--- src/rtl/writeback_scoreboard.sv ---
// -----------------------------------------------------------------------------
// writeback_scoreboard
//
// Writeback and hazard-tracking stage for the four-slot VLIW datapath.
// Slot order: 0=LSU, 1=IXU1, 2=IXU2, 3=BRANCH.
//
// Holds one busy bit per architectural register. A bundle that reads or
// writes a busy register is stalled. Functional-unit results are registered
// and drive the register file write ports one cycle later. When several
// slots target the same register in one cycle, only the highest-index slot
// writes.
//
// Handshake: the issue side has no separate ready signal. A bundle is
// accepted in any cycle where issue_valid=1 and issue_stall=0; the producer
// must hold the bundle stable while issue_stall=1. Results are fire-and-forget:
// result_valid[i] is sampled every cycle and is never back-pressured.
//
// Ports:
//   clk, rst        clock, synchronous active-high reset
//   issue_valid     bundle presented for issue
//   issue_rd_en/rd  per-slot destination enable / index
//   issue_rs_en/rs  source enables / indices (2i = slot i rs1, 2i+1 = rs2)
//   issue_stall     bundle not accepted this cycle
//   result_valid/rd/data  per-slot results from the functional units
//   rf_wr_en/rd/data      registered register-file write ports
//   busy            scoreboard state (bit 0 always 0)
//   pending_cnt     number of busy registers
//   dup_wr_err      pulse: two or more results hit the same nonzero rd
//   spurious_wr_err pulse: a staged write targeted a non-busy register
// -----------------------------------------------------------------------------
module writeback_scoreboard #(
  parameter int NUM_REGS = 32,
  parameter int REG_W    = 5,
  parameter int DATA_W   = 32
) (
  input  logic                  clk,
  input  logic                  rst,
  input  logic                  issue_valid,
  input  logic [3:0]            issue_rd_en,
  input  logic [4*REG_W-1:0]    issue_rd,
  input  logic [7:0]            issue_rs_en,
  input  logic [8*REG_W-1:0]    issue_rs,
  output logic                  issue_stall,
  input  logic [3:0]            result_valid,
  input  logic [4*REG_W-1:0]    result_rd,
  input  logic [4*DATA_W-1:0]   result_data,
  output logic [3:0]            rf_wr_en,
  output logic [4*REG_W-1:0]    rf_wr_rd,
  output logic [4*DATA_W-1:0]   rf_wr_data,
  output logic [NUM_REGS-1:0]   busy,
  output logic [REG_W:0]        pending_cnt,
  output logic                  dup_wr_err,
  output logic                  spurious_wr_err
);

  logic [NUM_REGS-1:0] busy_q, busy_d;
  logic [3:0]          rf_wr_en_q, rf_wr_en_d;
  logic [4*REG_W-1:0]  rf_wr_rd_q, rf_wr_rd_d;
  logic [4*DATA_W-1:0] rf_wr_data_q, rf_wr_data_d;
  logic                dup_wr_err_q, dup_wr_err_d;
  logic                spurious_wr_err_q, spurious_wr_err_d;

  logic                hazard;
  logic                accept;
  logic [REG_W:0]      pending_cnt_d;

  // Hazard check uses only the registered busy vector. A register being
  // cleared at the coming edge still stalls this cycle (one bubble).
  always_comb begin
    hazard = 1'b0;
    for (int j = 0; j < 8; j++) begin
      if (issue_rs_en[j] && (issue_rs[j*REG_W +: REG_W] != '0) &&
          busy_q[issue_rs[j*REG_W +: REG_W]])
        hazard = 1'b1;
    end
    for (int i = 0; i < 4; i++) begin
      if (issue_rd_en[i] && (issue_rd[i*REG_W +: REG_W] != '0) &&
          busy_q[issue_rd[i*REG_W +: REG_W]])
        hazard = 1'b1;
    end
    issue_stall = issue_valid && hazard;
    accept      = issue_valid && !hazard;
  end

  // Result staging: a slot writes unless a higher-index slot has a valid
  // result for the same register in the same cycle.
  always_comb begin
    rf_wr_en_d        = '0;
    rf_wr_rd_d        = result_rd;
    rf_wr_data_d      = result_data;
    dup_wr_err_d      = 1'b0;
    spurious_wr_err_d = 1'b0;
    for (int i = 0; i < 4; i++) begin
      rf_wr_en_d[i] = result_valid[i] && (result_rd[i*REG_W +: REG_W] != '0);
      for (int j = i + 1; j < 4; j++) begin
        if (result_valid[i] && result_valid[j] &&
            (result_rd[i*REG_W +: REG_W] != '0) &&
            (result_rd[i*REG_W +: REG_W] == result_rd[j*REG_W +: REG_W])) begin
          rf_wr_en_d[i] = 1'b0;
          dup_wr_err_d  = 1'b1;
        end
      end
      if (rf_wr_en_d[i] && !busy_q[result_rd[i*REG_W +: REG_W]])
        spurious_wr_err_d = 1'b1;
    end
  end

  // Busy update: clears from the write ports first, then sets from the
  // accepted bundle so that a simultaneous set wins.
  always_comb begin
    busy_d = busy_q;
    for (int i = 0; i < 4; i++) begin
      if (rf_wr_en_q[i])
        busy_d[rf_wr_rd_q[i*REG_W +: REG_W]] = 1'b0;
    end
    if (accept) begin
      for (int i = 0; i < 4; i++) begin
        if (issue_rd_en[i] && (issue_rd[i*REG_W +: REG_W] != '0))
          busy_d[issue_rd[i*REG_W +: REG_W]] = 1'b1;
      end
    end
    busy_d[0] = 1'b0;
  end

  always_comb begin
    pending_cnt_d = '0;
    for (int r = 0; r < NUM_REGS; r++)
      pending_cnt_d = pending_cnt_d + (REG_W+1)'(busy_q[r]);
  end

  always_ff @(posedge clk) begin
    if (rst) begin
      busy_q            <= '0;
      rf_wr_en_q        <= '0;
      rf_wr_rd_q        <= '0;
      rf_wr_data_q      <= '0;
      dup_wr_err_q      <= 1'b0;
      spurious_wr_err_q <= 1'b0;
    end else begin
      busy_q            <= busy_d;
      rf_wr_en_q        <= rf_wr_en_d;
      rf_wr_rd_q        <= rf_wr_rd_d;
      rf_wr_data_q      <= rf_wr_data_d;
      dup_wr_err_q      <= dup_wr_err_d;
      spurious_wr_err_q <= spurious_wr_err_d;
    end
  end

  assign busy            = busy_q;
  assign pending_cnt     = pending_cnt_d;
  assign rf_wr_en        = rf_wr_en_q;
  assign rf_wr_rd        = rf_wr_rd_q;
  assign rf_wr_data      = rf_wr_data_q;
  assign dup_wr_err      = dup_wr_err_q;
  assign spurious_wr_err = spurious_wr_err_q;

endmodule

--- config.mk ---
export PLATFORM = asap7
export DESIGN_NAME = writeback_scoreboard
export DESIGN_NICKNAME = d
export VERILOG_FILES = /design/src/rtl/writeback_scoreboard.sv
export SDC_FILE = /design/constraint.sdc
export NUM_CORES = 1
export LEC_CHECK = 0
export BUFFER_PORTS_ARGS = -buffer_cell BUFx2_ASAP7_75t_R
export CORE_UTILIZATION = 39
export CORNER = BC
export DETAILED_ROUTE_END_ITERATION = 12
export PLACE_DENSITY_LB_ADDON = 0.12
export SLEW_MARGIN = 25
export SYNTH_ARGS = -nofsm -noshare
export SYNTH_HDL_FRONTEND = slang
export SYNTH_SLANG_ARGS = --single-unit
--- constraint.sdc ---
# times in ps, capacitances in fF
create_clock -name clk -period 969 [get_ports clk]
set_clock_uncertainty 20 [all_clocks]
set_input_delay 48.45 -clock clk [delete_from_list [all_inputs] [get_ports clk]]
set_output_delay 48.45 -clock clk [all_outputs]
set_load 0.5 [all_outputs]
[Word-level counts from Yosys, hierarchy flattened]
Index checks and enable logic that the tools add are counted.
Cells by class
  add/sub/neg operators: 31
  magnitude comparators: 28
  equal/unequal tests: 6
  muxes and demuxes: 88
  bitwise operators: 12
  reduce and logical (&&, ||, !) cells: 81
Operators with widths (count)
  32-bit two-way mux: 12
  6-bit by 1-bit adder with 6-bit output: 26
  32-bit bitwise AND: 4
  32-bit NOT: 4
  32-bit OR: 4
  5-bit by 6-bit less-than comparator with 1-bit output (second input constant): 20
  1-bit binary-select mux with 5-bit select: 16
  5-bit nonzero test: 16
  1-bit logical AND: 60
  1-bit two-way mux: 52
  1-bit demux with 5-bit select: 8
  5-bit by 1-bit >= comparator with 1-bit output (second input constant): 8
  5-bit == test: 6
  5-bit by 1-bit adder with 6-bit output: 1
  4-bit by 1-bit adder with 5-bit output: 1
  1-bit zero test: 5
  3-bit by 1-bit adder with 4-bit output: 1
  2-bit by 1-bit adder with 3-bit output: 1
  1-bit by 1-bit adder with 2-bit output: 1
Word-level totals
  flip-flop bits (word level): 186
  output and inout bits: 193
  word-level logic and storage cells: 253

[Logic depth before layout (Yosys ltp)]
Gate-level depths: netlist (run 1).
  depth in word-level cells: 31
  gate-level depth with buffers: 20
  depth with buffers taken out: 18

[Least setup slack after synthesis (run 1)]
OpenSTA, ideal clock, no wires.
  path kind: flip-flop to output port
  start point: register busy_q[2] (netlist: busy[2])
  end point: output port pending_cnt[3]
  data arrival time: 546.3 ps
  data required time: 900.6 ps
  setup slack: 354.3 ps
  cell stages (with the launch flop): 20
  buffers on the path: 1
  path through: DFFHQNx1 INVx1 BUFx2 FAx1 FAx1 INVx1 FAx1 INVx1 FAx1 INVx1 FAx1 INVx1 FAx1 INVx1 FAx1 FAx1 FAx1 XNOR2x2 XNOR2x2 XNOR2x2
On the way
  longest elaborated chain between the ends: 30
RTL lines
  from (decl): RTL line 56  | logic [NUM_REGS-1:0] busy_q, busy_d;
  from (signal assigned): RTL line 140  | busy_q <= busy_d;
  2-bit by 1-bit adder with 3-bit output: RTL line 128  | pending_cnt_d = pending_cnt_d + (REG_W+1)'(busy_q[r]);
  3-bit by 1-bit adder with 4-bit output: RTL line 128
  4-bit by 1-bit adder with 5-bit output: RTL line 128
  5-bit by 1-bit adder with 6-bit output: RTL line 128
  6-bit by 1-bit adder with 6-bit output (26 in series): RTL line 128
  to (decl): RTL line 51  | output logic [REG_W:0] pending_cnt,
Every way passes these cells.

[Worst setup path in the final report (run 1)]
Ends and elaborated chain as after synthesis.

==> results of run 1 <==
sequential cells by signal, summed over array words and instances, names as in the netlist:
register         flops
rf_wr_data         128
busy                31
rf_wr_rd            20
rf_wr_en             4
dup_wr_err           1
spurious_wr_err      1
worst paths after layout:
path         cells after the start                endpoint  slack (ps)          startpoint
min                              3  rf_wr_rd[9]$_SDFF_PP0_           1        result_rd[9]
max                             19          pending_cnt[3]         172  busy[2]$_SDFF_PP0_
min reg2reg                      2      busy[1]$_SDFF_PP0_          34  busy[1]$_SDFF_PP0_
max reg2reg                     10      busy[3]$_SDFF_PP0_         495  busy[3]$_SDFF_PP0_
metrics by stage:
step / std cells / utilization (%)
6_report: 2836 / 50.1
5_1_grt: 2836 / 50.1
4_1_cts: 2834 / 50.1
3_5_place_dp: 2408 / 43.3
3_3_place_gp: 2408 / 43.3
2_1_floorplan: 1988 / -
worst max-delay path, stage by stage, from the launching register on:
cell      delay (ps)
DFFHQNx1          51
INVx1             63
FAx1              75
FAx1              48
INVx1             17
FAx1              43
INVx1             17
FAx1              42
INVx1             15
FAx1              43
INVx1             17
FAx1              40
INVx1             15
FAx1              23
FAx1              37
FAx1              26
XNOR2x2           30
XNOR2x2           21
XNOR2x2           25
BUFx2             14
cell usage in the layout (no fill, tap or decap), drive strengths merged:
| cell type | netlist | layout |
|---|---|---|
| AND2 | 183 | 183 |
| AND3 | 106 | 106 |
| AND4 | 39 | 39 |
| AO21 | 71 | 71 |
| AO22 | 28 | 28 |
| AO221 | 9 | 9 |
| AO222 | 19 | 19 |
| AO32 | 59 | 59 |
| AO33 | 3 | 3 |
| AOI21 | 3 | 3 |
| AOI211 | 1 | 1 |
| AOI22 | 2 | 2 |
| AOI221 | 4 | 4 |
| BUF | 173 | 837 |
| CKINVDC | 0 | 5 |
| DFFHQN | 185 | 185 |
| FA | 24 | 24 |
| INV | 302 | 307 |
| MAJ | 2 | 2 |
| NAND2 | 232 | 232 |
| NOR2 | 42 | 42 |
| OA21 | 53 | 53 |
| OA211 | 210 | 210 |
| OA33 | 2 | 2 |
| OAI21 | 40 | 40 |
| OAI22 | 3 | 3 |
| OR2 | 1 | 1 |
| OR3 | 100 | 100 |
| OR4 | 51 | 51 |
| OR5 | 9 | 9 |
| TIELO | 1 | 2 |
| XNOR2 | 28 | 28 |
| XOR2 | 2 | 2 |
per-layer routing:
layer | share of wire [%] | global-route usage, % | vias up
M2 | 33 | 31.5 | 11900
M3 | 46 | 29.5 | 2112
M1 | - | - | 8153
M6 | 0.15 | 0.0282 | 2
M7 | 0.035 | 0.0505 | -
M4 | 16 | 7.73 | 374
M5 | 4.0 | 3.89 | 22
kinds of logic after synthesis:
logic type / Yosys count / share of synthesized area [%]
simple gates: 763 / 31.3
compound gates: 507 / 26.9
buf+inv: 475 / 12.5
flops: 185 / 24.7
xor+xnor: 30 / 2.20
fa+ha+maj: 26 / 2.36
other cells: 1 / 0.0200
cell type report:
type                    count  area [sq um]
clock buffers              22          6.36
clock inverters            10          2.33
fillers                  2880           277
inverters                 302          13.4
multi-input cells        1326           137
flip-flops and latches    185          53.9
well taps                 174          5.07
tie cells                   2        0.0875
repair buffers            815          59.5
report_power, final:
group          total [mW]  internal [mW]  switching, mW
Clock               0.341          0.200          0.142
Combinational       0.229          0.123          0.106
Sequential          0.305          0.297        0.00835
==> metrics.txt, run 1 <==
Core Rows=87; vias in the first global route=20,200; setup bufs post-CTS=0; worst hold slack=1.23 ps; Synthesis Warnings=1; CTS tree=done; CTS hold repair buffers=394; die area=~660 sq um; Final Hold Vio Count=0; CP endpoint kind=output port; biggest area consumer among synthesized cells=DFFHQNx1; M4 wire length=1350 um; core area=approximately 550 sq um; synthesis-to-layout area growth=27.2%; VDD IR-drop max=between 1.5 and 2 mV; largest net degree at the start of global routing=124; gate count after technology mapping=between 1,500 and 2,000; Unique masters post-synth=37; PwrDens=around 3200 nW/um^2; critical path required time=901 ps; Synth area leaders=DFFHQNx1 25%, OA211x2 11%, NAND2x1 9.3%; ys flop type=DFFHQNx1; gr ovfl total=0; total wire length=8470 um; worst skew pair latency=65 ps; Die Width=25.7 um; Starting Density=39.4%; Antenna diodes=0; CTS root buffer=BUFx8; share of cells above drive strength 1=51.1%; placed cell area=240 sq um; M3 wire length=3930 um; M2 wire length=2830 um; synthesis-stage register bit count=between 150 and 200; Place WS=239 ps; status=completed; Crit Path Class=reg -> out; Initial DRC Count=between 600 and 700; Critical Path AT=728 ps; HP Class=in -> reg; Synth top area share=between 20% and 30%; die height=25.7 um; final setup TNS=0 ps; Slew headroom=25.7%; Num CTS Buffers=17; I/O pin count=420; gr usage total=14.9%; Max Slew Vio Count=0; area of the mapped netlist=218 sq um; Nets=2,900; synth cell count leaders=293 x INVx1, 232 x NAND2x1, 210 x OA211x2; Crit Path Max Fanout=15; sequential share of the synthesized area=24.7%; Via-to-Cell Ratio=7.95; fin worst setup slack=172 ps; drt drc=0; DR WL/cell=2.99 um; static leakage=188 nW; Via Count=22,600; I/O Buffers=417; Final setup viols=0; Longest Clk Path Bufs=2; first-pass GRT wire length=12,100 um; clock sink count=between 150 and 200; Clock transition at path regs=12 ps; hpwl dp=5980 um; Tcrit/Tclk final=82.2%; most frequent cell after synthesis=INVx1; antenna viol nets, final=0; post-cts sizing count=0; Tot Pwr=0.876 mW; final instance area=278 sq um; syn avg cell area=0.110 sq um; clock period minus worst slack=797 ps; Fmax=1260 MHz; worst-margin pin slew=238 ps; H-tree depth=4; Worst setup SP type=register; max-cap violations=0; Initial DRT Pass Iterations=5; unrepaired setup endpoints after global routing=no; Post-synth ARST share=0%; Final GP Congestion=0.639
(Power assumes the default switching activity.)
==> run 2, diff against run 1 <==
clock period = 780 ps   (was 969 ps; I/O delays follow)
==> run 2 against run 1 <==
Effect of this change:
- count of clock-buffer cells in the layout down 2
- final area up 2.7%
- via count up 3.6%
- sequential share of layout area down 0.51 points
- die area unchanged
- utilization up 1.4 points
- wire length up 5.1%
- combinational power up 30%
- register-to-register slack worse by 180 ps
- final cell count up 3.7%
- largest cell class unchanged
==> metrics.txt, run 2 (same netlist as run 1, synthesis figures left out) <==
status=completed (unchanged); Longest Clk Path Bufs=2 (unchanged); gr usage total=15.7% (was 14.9%); final setup TNS=0 ps (unchanged); CTS tree=done (unchanged); Critical Path AT=688 ps (was 728 ps); worst hold slack=1.43 ps (was 1.23 ps); Num CTS Buffers=17 (unchanged); total wire length=8900 um (was 8470 um); sequential share of power=35.0% (was 34.8%); Initial DRC Count=620 (was 658); critical path required time=721 ps (was 901 ps); most common cell after layout, fill and taps aside=BUFx2 (unchanged); Tcrit/Tclk final=95.8%; Clock transition at path regs=12 ps (about the same); area of the multi-input gates=137 sq um (unchanged); vias in the first global route=20,900 (was 20,200); commonest non-fill, non-tap cells in the layout=908 x BUFx2, 292 x INVx1, 232 x NAND2x1 (was 815 x BUFx2, 292 x INVx1, 232 x NAND2x1); Antenna diodes=0 (unchanged); Via Count=23,400 (was 22,600); HP Class=in -> reg (unchanged); Final Hold Vio Count=0 (unchanged); fin cells=2,941 (was 2,836); synthesis-to-layout area growth=30.7% (was 27.2%); worst skew pair latency=64 ps (was 65 ps); GR Layer Usage M3=31.4% (was 29.5%); clock period minus worst slack=between 700 and 800 ps; H-tree depth=4 (unchanged); Initial DRT Pass Iterations=6 (was 5); Fmax=between 1000 and 1500 MHz; share of cells above drive strength 1=52.9% (was 51.1%); # placed instances=2,418 (was 2,408); critical path's slowest cell=DFFHQNx1 (was FAx1); Die Width=25.7 um (unchanged); Pint=0.760 mW (was 0.620 mW); I/O Buffers=417 (unchanged); Max Slew Vio Count=0 (unchanged); Switching Share=29.9% (was 29.2%); setup bufs post-CTS=0 (unchanged); max reg flops=128 (unchanged); number of gates on the worst path with buffers counted=19 (unchanged); clock sink count=185 (unchanged); Starting Density=39.4% (unchanged); CP endpoint kind=output port (unchanged); Final GP Congestion=0.640 (was 0.639); GR Util M2=33.9% (was 31.5%); VDD IR-drop max=2.41 mV (was 1.99 mV); static leakage=193 nW (was 188 nW); net load switching power=0.325 mW (was 0.256 mW); M2 wire length=2990 um (was 2830 um); I/O pin count=420 (unchanged); M3 wire length=4170 um (was 3930 um); Fillers=2,860 (was 2,880); Slew headroom=38.4% (was 25.7%); worst-path cell chain=INVx2, FAx1, FAx1, INVx1, FAx1, INVx1, FAx1, INVx1, FAx1, INVx1, FAx1, INVx1, FAx1, FAx1, FAx1, XNOR2x2, XNOR2x2, XNOR2x2, BUFx2 (was INVx1, FAx1, FAx1, INVx1, FAx1, INVx1, FAx1, INVx1, FAx1, INVx1, FAx1, INVx1, FAx1, FAx1, FAx1, XNOR2x2, XNOR2x2, XNOR2x2, BUFx2); Comb pwr share=27.5% (was 26.2%); antenna viol nets, final=0 (unchanged); worst path bufs/invs=7 (unchanged); M4 Use GR=6.88% (was 7.73%); die area=658 sq um (unchanged); M4 wire length=1360 um (was 1350 um); core area=554 sq um (unchanged); largest net degree at the start of global routing=154 (was 124); Sequential Area=53.9 sq um (unchanged); worst-margin pin slew=197 ps (was 238 ps); Core Rows=87 (unchanged); Nets=3,006 (was 2,900); PwrDens=3810 nW/um^2 (was 3150 nW/um^2); GR peak layer=M2 (unchanged); Via-to-Cell Ratio=7.95 (about the same); Crit Path Class=reg -> out (unchanged); CP delay by family, top=adder cells (unchanged); slowest stage delay, CP=58 ps (was 75 ps); gr ovfl total=0 (unchanged); DR WL/cell=3.03 um (was 2.99 um); Clk pwr share=37.6% (was 39.0%); CTS root buffer=BUFx8 (unchanged); hpwl dp=5980 um (about the same); drt drc=0 (unchanged); first-pass GRT wire length=12,700 um (was 12,100 um); Crit Path Max Fanout=13 (was 15); Worst setup SP type=register (unchanged); unrepaired setup endpoints after global routing=no (unchanged); Worst Reg-to-Reg Cells=10 (unchanged); Final setup viols=0 (unchanged); max-cap violations=0 (unchanged); most frequent CP cell=FAx1 (unchanged); Worst Hold Depth=2 (was 3); die height=25.7 um (unchanged)
==> run 2: cell count changes in the layout (fill, tap and decap cells not counted) <==
cell / delta
INVx5: +1
CKINVDCx10: -1
BUFx24: -1
BUFx3: +10
CKINVDCx8: +1
BUFx16f: +1
CKINVDCx6p67: -2
BUFx4f: +1
INVx8: +1
BUFx2: +93
CKINVDCx5p33: +1
==> run 2: area by class of cell <==
type | instances | area share (%)
Clock inverter | 11 | 0.762
Multi-Input combinational cell | 1326 | 48.1
Tie cell | 2 | 0.0307
Clock buffer | 20 | 2.07
Tap cell | 174 | 1.78
Inverter | 302 | 4.69
Sequential cell | 185 | 18.9
Timing Repair Buffer | 921 | 23.7
==> run 2: path summary, 6_finish.rpt <==
path                                          start                          to  slack [ps]
worst max-delay path            busy[18]$_SDFF_PP0_              pending_cnt[3]          33
worst max register to register   busy[3]$_SDFF_PP0_          busy[3]$_SDFF_PP0_         320
worst min-delay path                            rst  spurious_wr_err$_SDFF_PP0_           1
worst min register to register   busy[1]$_SDFF_PP0_          busy[1]$_SDFF_PP0_          33
==> run 2: power groups by stage <==
| stage | sequential, mW | combinational [mW] | clock (mW) |
|---|---|---|---|
| floorplan | 0.384 | 0.174 | 0 |
| global placement | 0.388 | 0.237 | 0 |
| detailed placement | 0.388 | 0.236 | 0 |
| CTS | 0.379 | 0.290 | 0.408 |
| global route | 0.380 | 0.308 | 0.419 |
| finish | 0.379 | 0.298 | 0.408 |
==> run 2: repair_timing <==
item	CTS	global route
endpoints found under the hold margin	151	2
resized for setup	0	0
hold buffers	489	2
==> run 2: through the flow <==
stage	util, %	setup slack [ps]	power, mW	area (sq um)
global route	51.5	2.62	1.11	285
finish	51.5	32.8	1.09	285
global placement	43.5	112	0.625	241
CTS	51.4	35.1	1.08	285
detailed placement	43.5	100	0.624	241
floorplan	-	175	0.559	218
==> run 2: layer usage <==
metal	vias to the layer above	part of all wire, %
M7	-	0
M6	0	0.056
M5	12	4.2
M4	372	15
M3	2275	47
M2	12400	34
M1	8363	-
==> run 3, diff against run 2 <==
ABC_CLOCK_PERIOD_IN_PS = 780   (was unset)
CORE_UTILIZATION = 30   (was 39)
MAX_ROUTING_LAYER = M5   (was unset)
==> run 3 against run 2 <==
Effect of this change:
- via count is 2.4% lower
- fmax is 1.4% higher
- sequential power hardly changed
- critical path type unchanged
- clock power is 2% higher
- sequential cell count stayed put
- worst hold slack better by 1.5 ps
- critical endpoint unchanged
- final cell count is 2.7% higher
==> metrics.txt, run 3 (same netlist as run 1, synthesis figures left out) <==
Final Hold Vio Count=0 (unchanged); synthesis-to-layout area growth=31.8% (was 30.7%); clock sink count=185 (unchanged); area of the multi-input gates=137 sq um (unchanged); static leakage=195 nW (was 193 nW); max reg flops=128 (unchanged); VDD IR-drop max=2.54 mV (was 2.41 mV); clock period minus worst slack=737 ps (was 747 ps); Final Util=39.9% (was 51.5%); DR WL/cell=2.99 um (was 3.03 um); Crit Path Class=reg -> out (unchanged); total wire length=9020 um (was 8900 um); hpwl dp=6480 um (was 5980 um); vias in the first global route=20,600 (was 20,900); I/O pin count=420 (unchanged); Initial DRT Pass Iterations=4 (was 6); setup bufs post-CTS=0 (unchanged); PwrDens=3800 nW/um^2 (was 3810 nW/um^2); core area=720 sq um (was 554 sq um); # placed instances=2,497 (was 2,418); Tcrit/Tclk final=94.5% (was 95.8%); Antenna diodes=0 (unchanged); critical path's slowest cell=FAx1 (was DFFHQNx1); worst skew pair latency=63 ps (was 64 ps); Crit Path Max Fanout=15 (was 13); drt drc=0 (unchanged); slowest stage delay, CP=63 ps (was 58 ps); commonest non-fill, non-tap cells in the layout=909 x BUFx2, 292 x INVx1, 232 x NAND2x1 (was 908 x BUFx2, 292 x INVx1, 232 x NAND2x1); Fmax=1360 MHz (was 1340 MHz); most common cell after layout, fill and taps aside=BUFx2 (unchanged); unrepaired setup endpoints after global routing=no (unchanged); final setup TNS=0 ps (unchanged); critical path required time=721 ps (about the same); Critical Path AT=678 ps (was 688 ps); Die Width=29.0 um (was 25.7 um); Place WS=109 ps (was 100 ps); fin cells=3,021 (was 2,941); Slew headroom=34.0% (was 38.4%); CTS hold repair buffers=482 (was 489); most frequent CP cell=FAx1 (unchanged); Fillers=3,744 (was 2,860); Final GP Congestion=0.680 (was 0.640); CP endpoint kind=output port (unchanged); Sequential Area=53.9 sq um (unchanged); Initial DRC Count=652 (was 620); Max Slew Vio Count=0 (unchanged); share of cells above drive strength 1=53.0% (was 52.9%); Core Rows=99 (was 87); final instance area=288 sq um (was 285 sq um); fin worst setup slack=42.8 ps (was 32.8 ps); die area=839 sq um (was 658 sq um); CTS tree=done (unchanged); post-cts sizing count=0 (unchanged); gr usage total=16.2% (was 15.7%); Final setup viols=0 (unchanged); HP Class=in -> reg (unchanged); Num CTS Buffers=17 (unchanged); CTS root buffer=BUFx8 (unchanged); Worst setup SP type=register (unchanged); antenna viol nets, final=0 (unchanged); first-pass GRT wire length=12,600 um (was 12,700 um); Longest Clk Path Bufs=2 (unchanged); die height=29.0 um (was 25.7 um); status=completed (unchanged); Nets=3,012 (was 3,006); worst-path cell chain=INVx2, FAx1, FAx1, INVx1, FAx1, INVx1, FAx1, INVx1, FAx1, INVx1, FAx1, INVx1, FAx1, FAx1, FAx1, XNOR2x2, XNOR2x2, XNOR2x2, BUFx2 (unchanged); I/O Buffers=417 (unchanged); worst-margin pin slew=211 ps (was 197 ps); Clock transition at path regs=13 ps (was 12 ps); Starting Density=30.3% (was 39.4%); Via Count=22,800 (was 23,400); Via-to-Cell Ratio=7.55 (was 7.95); Tot Pwr=1.09 mW (about the same); placed cell area=244 sq um (was 241 sq um); worst hold slack=2.98 ps (was 1.43 ps); max-cap violations=0 (unchanged); gr ovfl total=0 (unchanged); H-tree depth=4 (unchanged); largest net degree at the start of global routing=88 (was 154)
[run 3: cell count changes in the layout (fill, tap and decap cells not counted), sizes merged]
cell / delta
BUF: +7
INV: +2
CKINVDC: -3
[run 3: worst max-delay path, delay by kind of cell (launching register included)]
| kind | cells | cell delay (ps) |
|---|---|---|
| XOR/XNOR | 3 | 75 |
| buffers and inverters | 7 | 126 |
| flip-flops | 1 | 53 |
| adder cells (fa/ha/maj) | 9 | 358 |
[run 3: worst paths after layout]
| check | start | cells after the start | slack, ps | endpoint |
|---|---|---|---|---|
| hold reg to reg | busy[1]$_SDFF_PP0_ | 2 | 34 | busy[1]$_SDFF_PP0_ |
| setup reg to reg | busy[19]$_SDFF_PP0_ | 10 | 267 | busy[3]$_SDFF_PP0_ |
| hold / removal | result_data[75] | 5 | 3 | rf_wr_data[75]$_SDFF_PP0_ |
| setup / recovery | busy[4]$_SDFF_PP0_ | 19 | 43 | pending_cnt[3] |
[run 3: where the power goes]
group / leakage, nW / internal [mW] / switching, mW / total, mW
Sequential: 29.7 / 0.369 / 0.00948 / 0.378
Clock: 7.40 / 0.247 / 0.170 / 0.417
Combinational: 158 / 0.161 / 0.135 / 0.297
Total: 195 / 0.777 / 0.315 / 1.09
[run 3: area by class of cell]
| cell class | count | share of cell area, % |
|---|---|---|
| inverters | 302 | 4.65 |
| tie cells | 2 | 0.0304 |
| clock inverters | 10 | 0.466 |
| flip-flops and latches | 185 | 18.7 |
| clock buffers | 21 | 2.21 |
| repair buffers | 927 | 23.7 |
| well taps | 248 | 2.51 |
| multi-input cells | 1326 | 47.6 |
[run 3: per-layer routing]
layer  routed length [um]  vias to the layer above  track usage (%)  share of wire (%)
M1                      -                     8378                -                  -
M2                   3320                    12300             28.2                 37
M5                    472                        0             3.86                5.2
M7                      0                        -                -                  0
M3                   4110                     1815             24.2                 46
M6                      0                        0                -                  0
M4                   1120                      343             4.76                 12
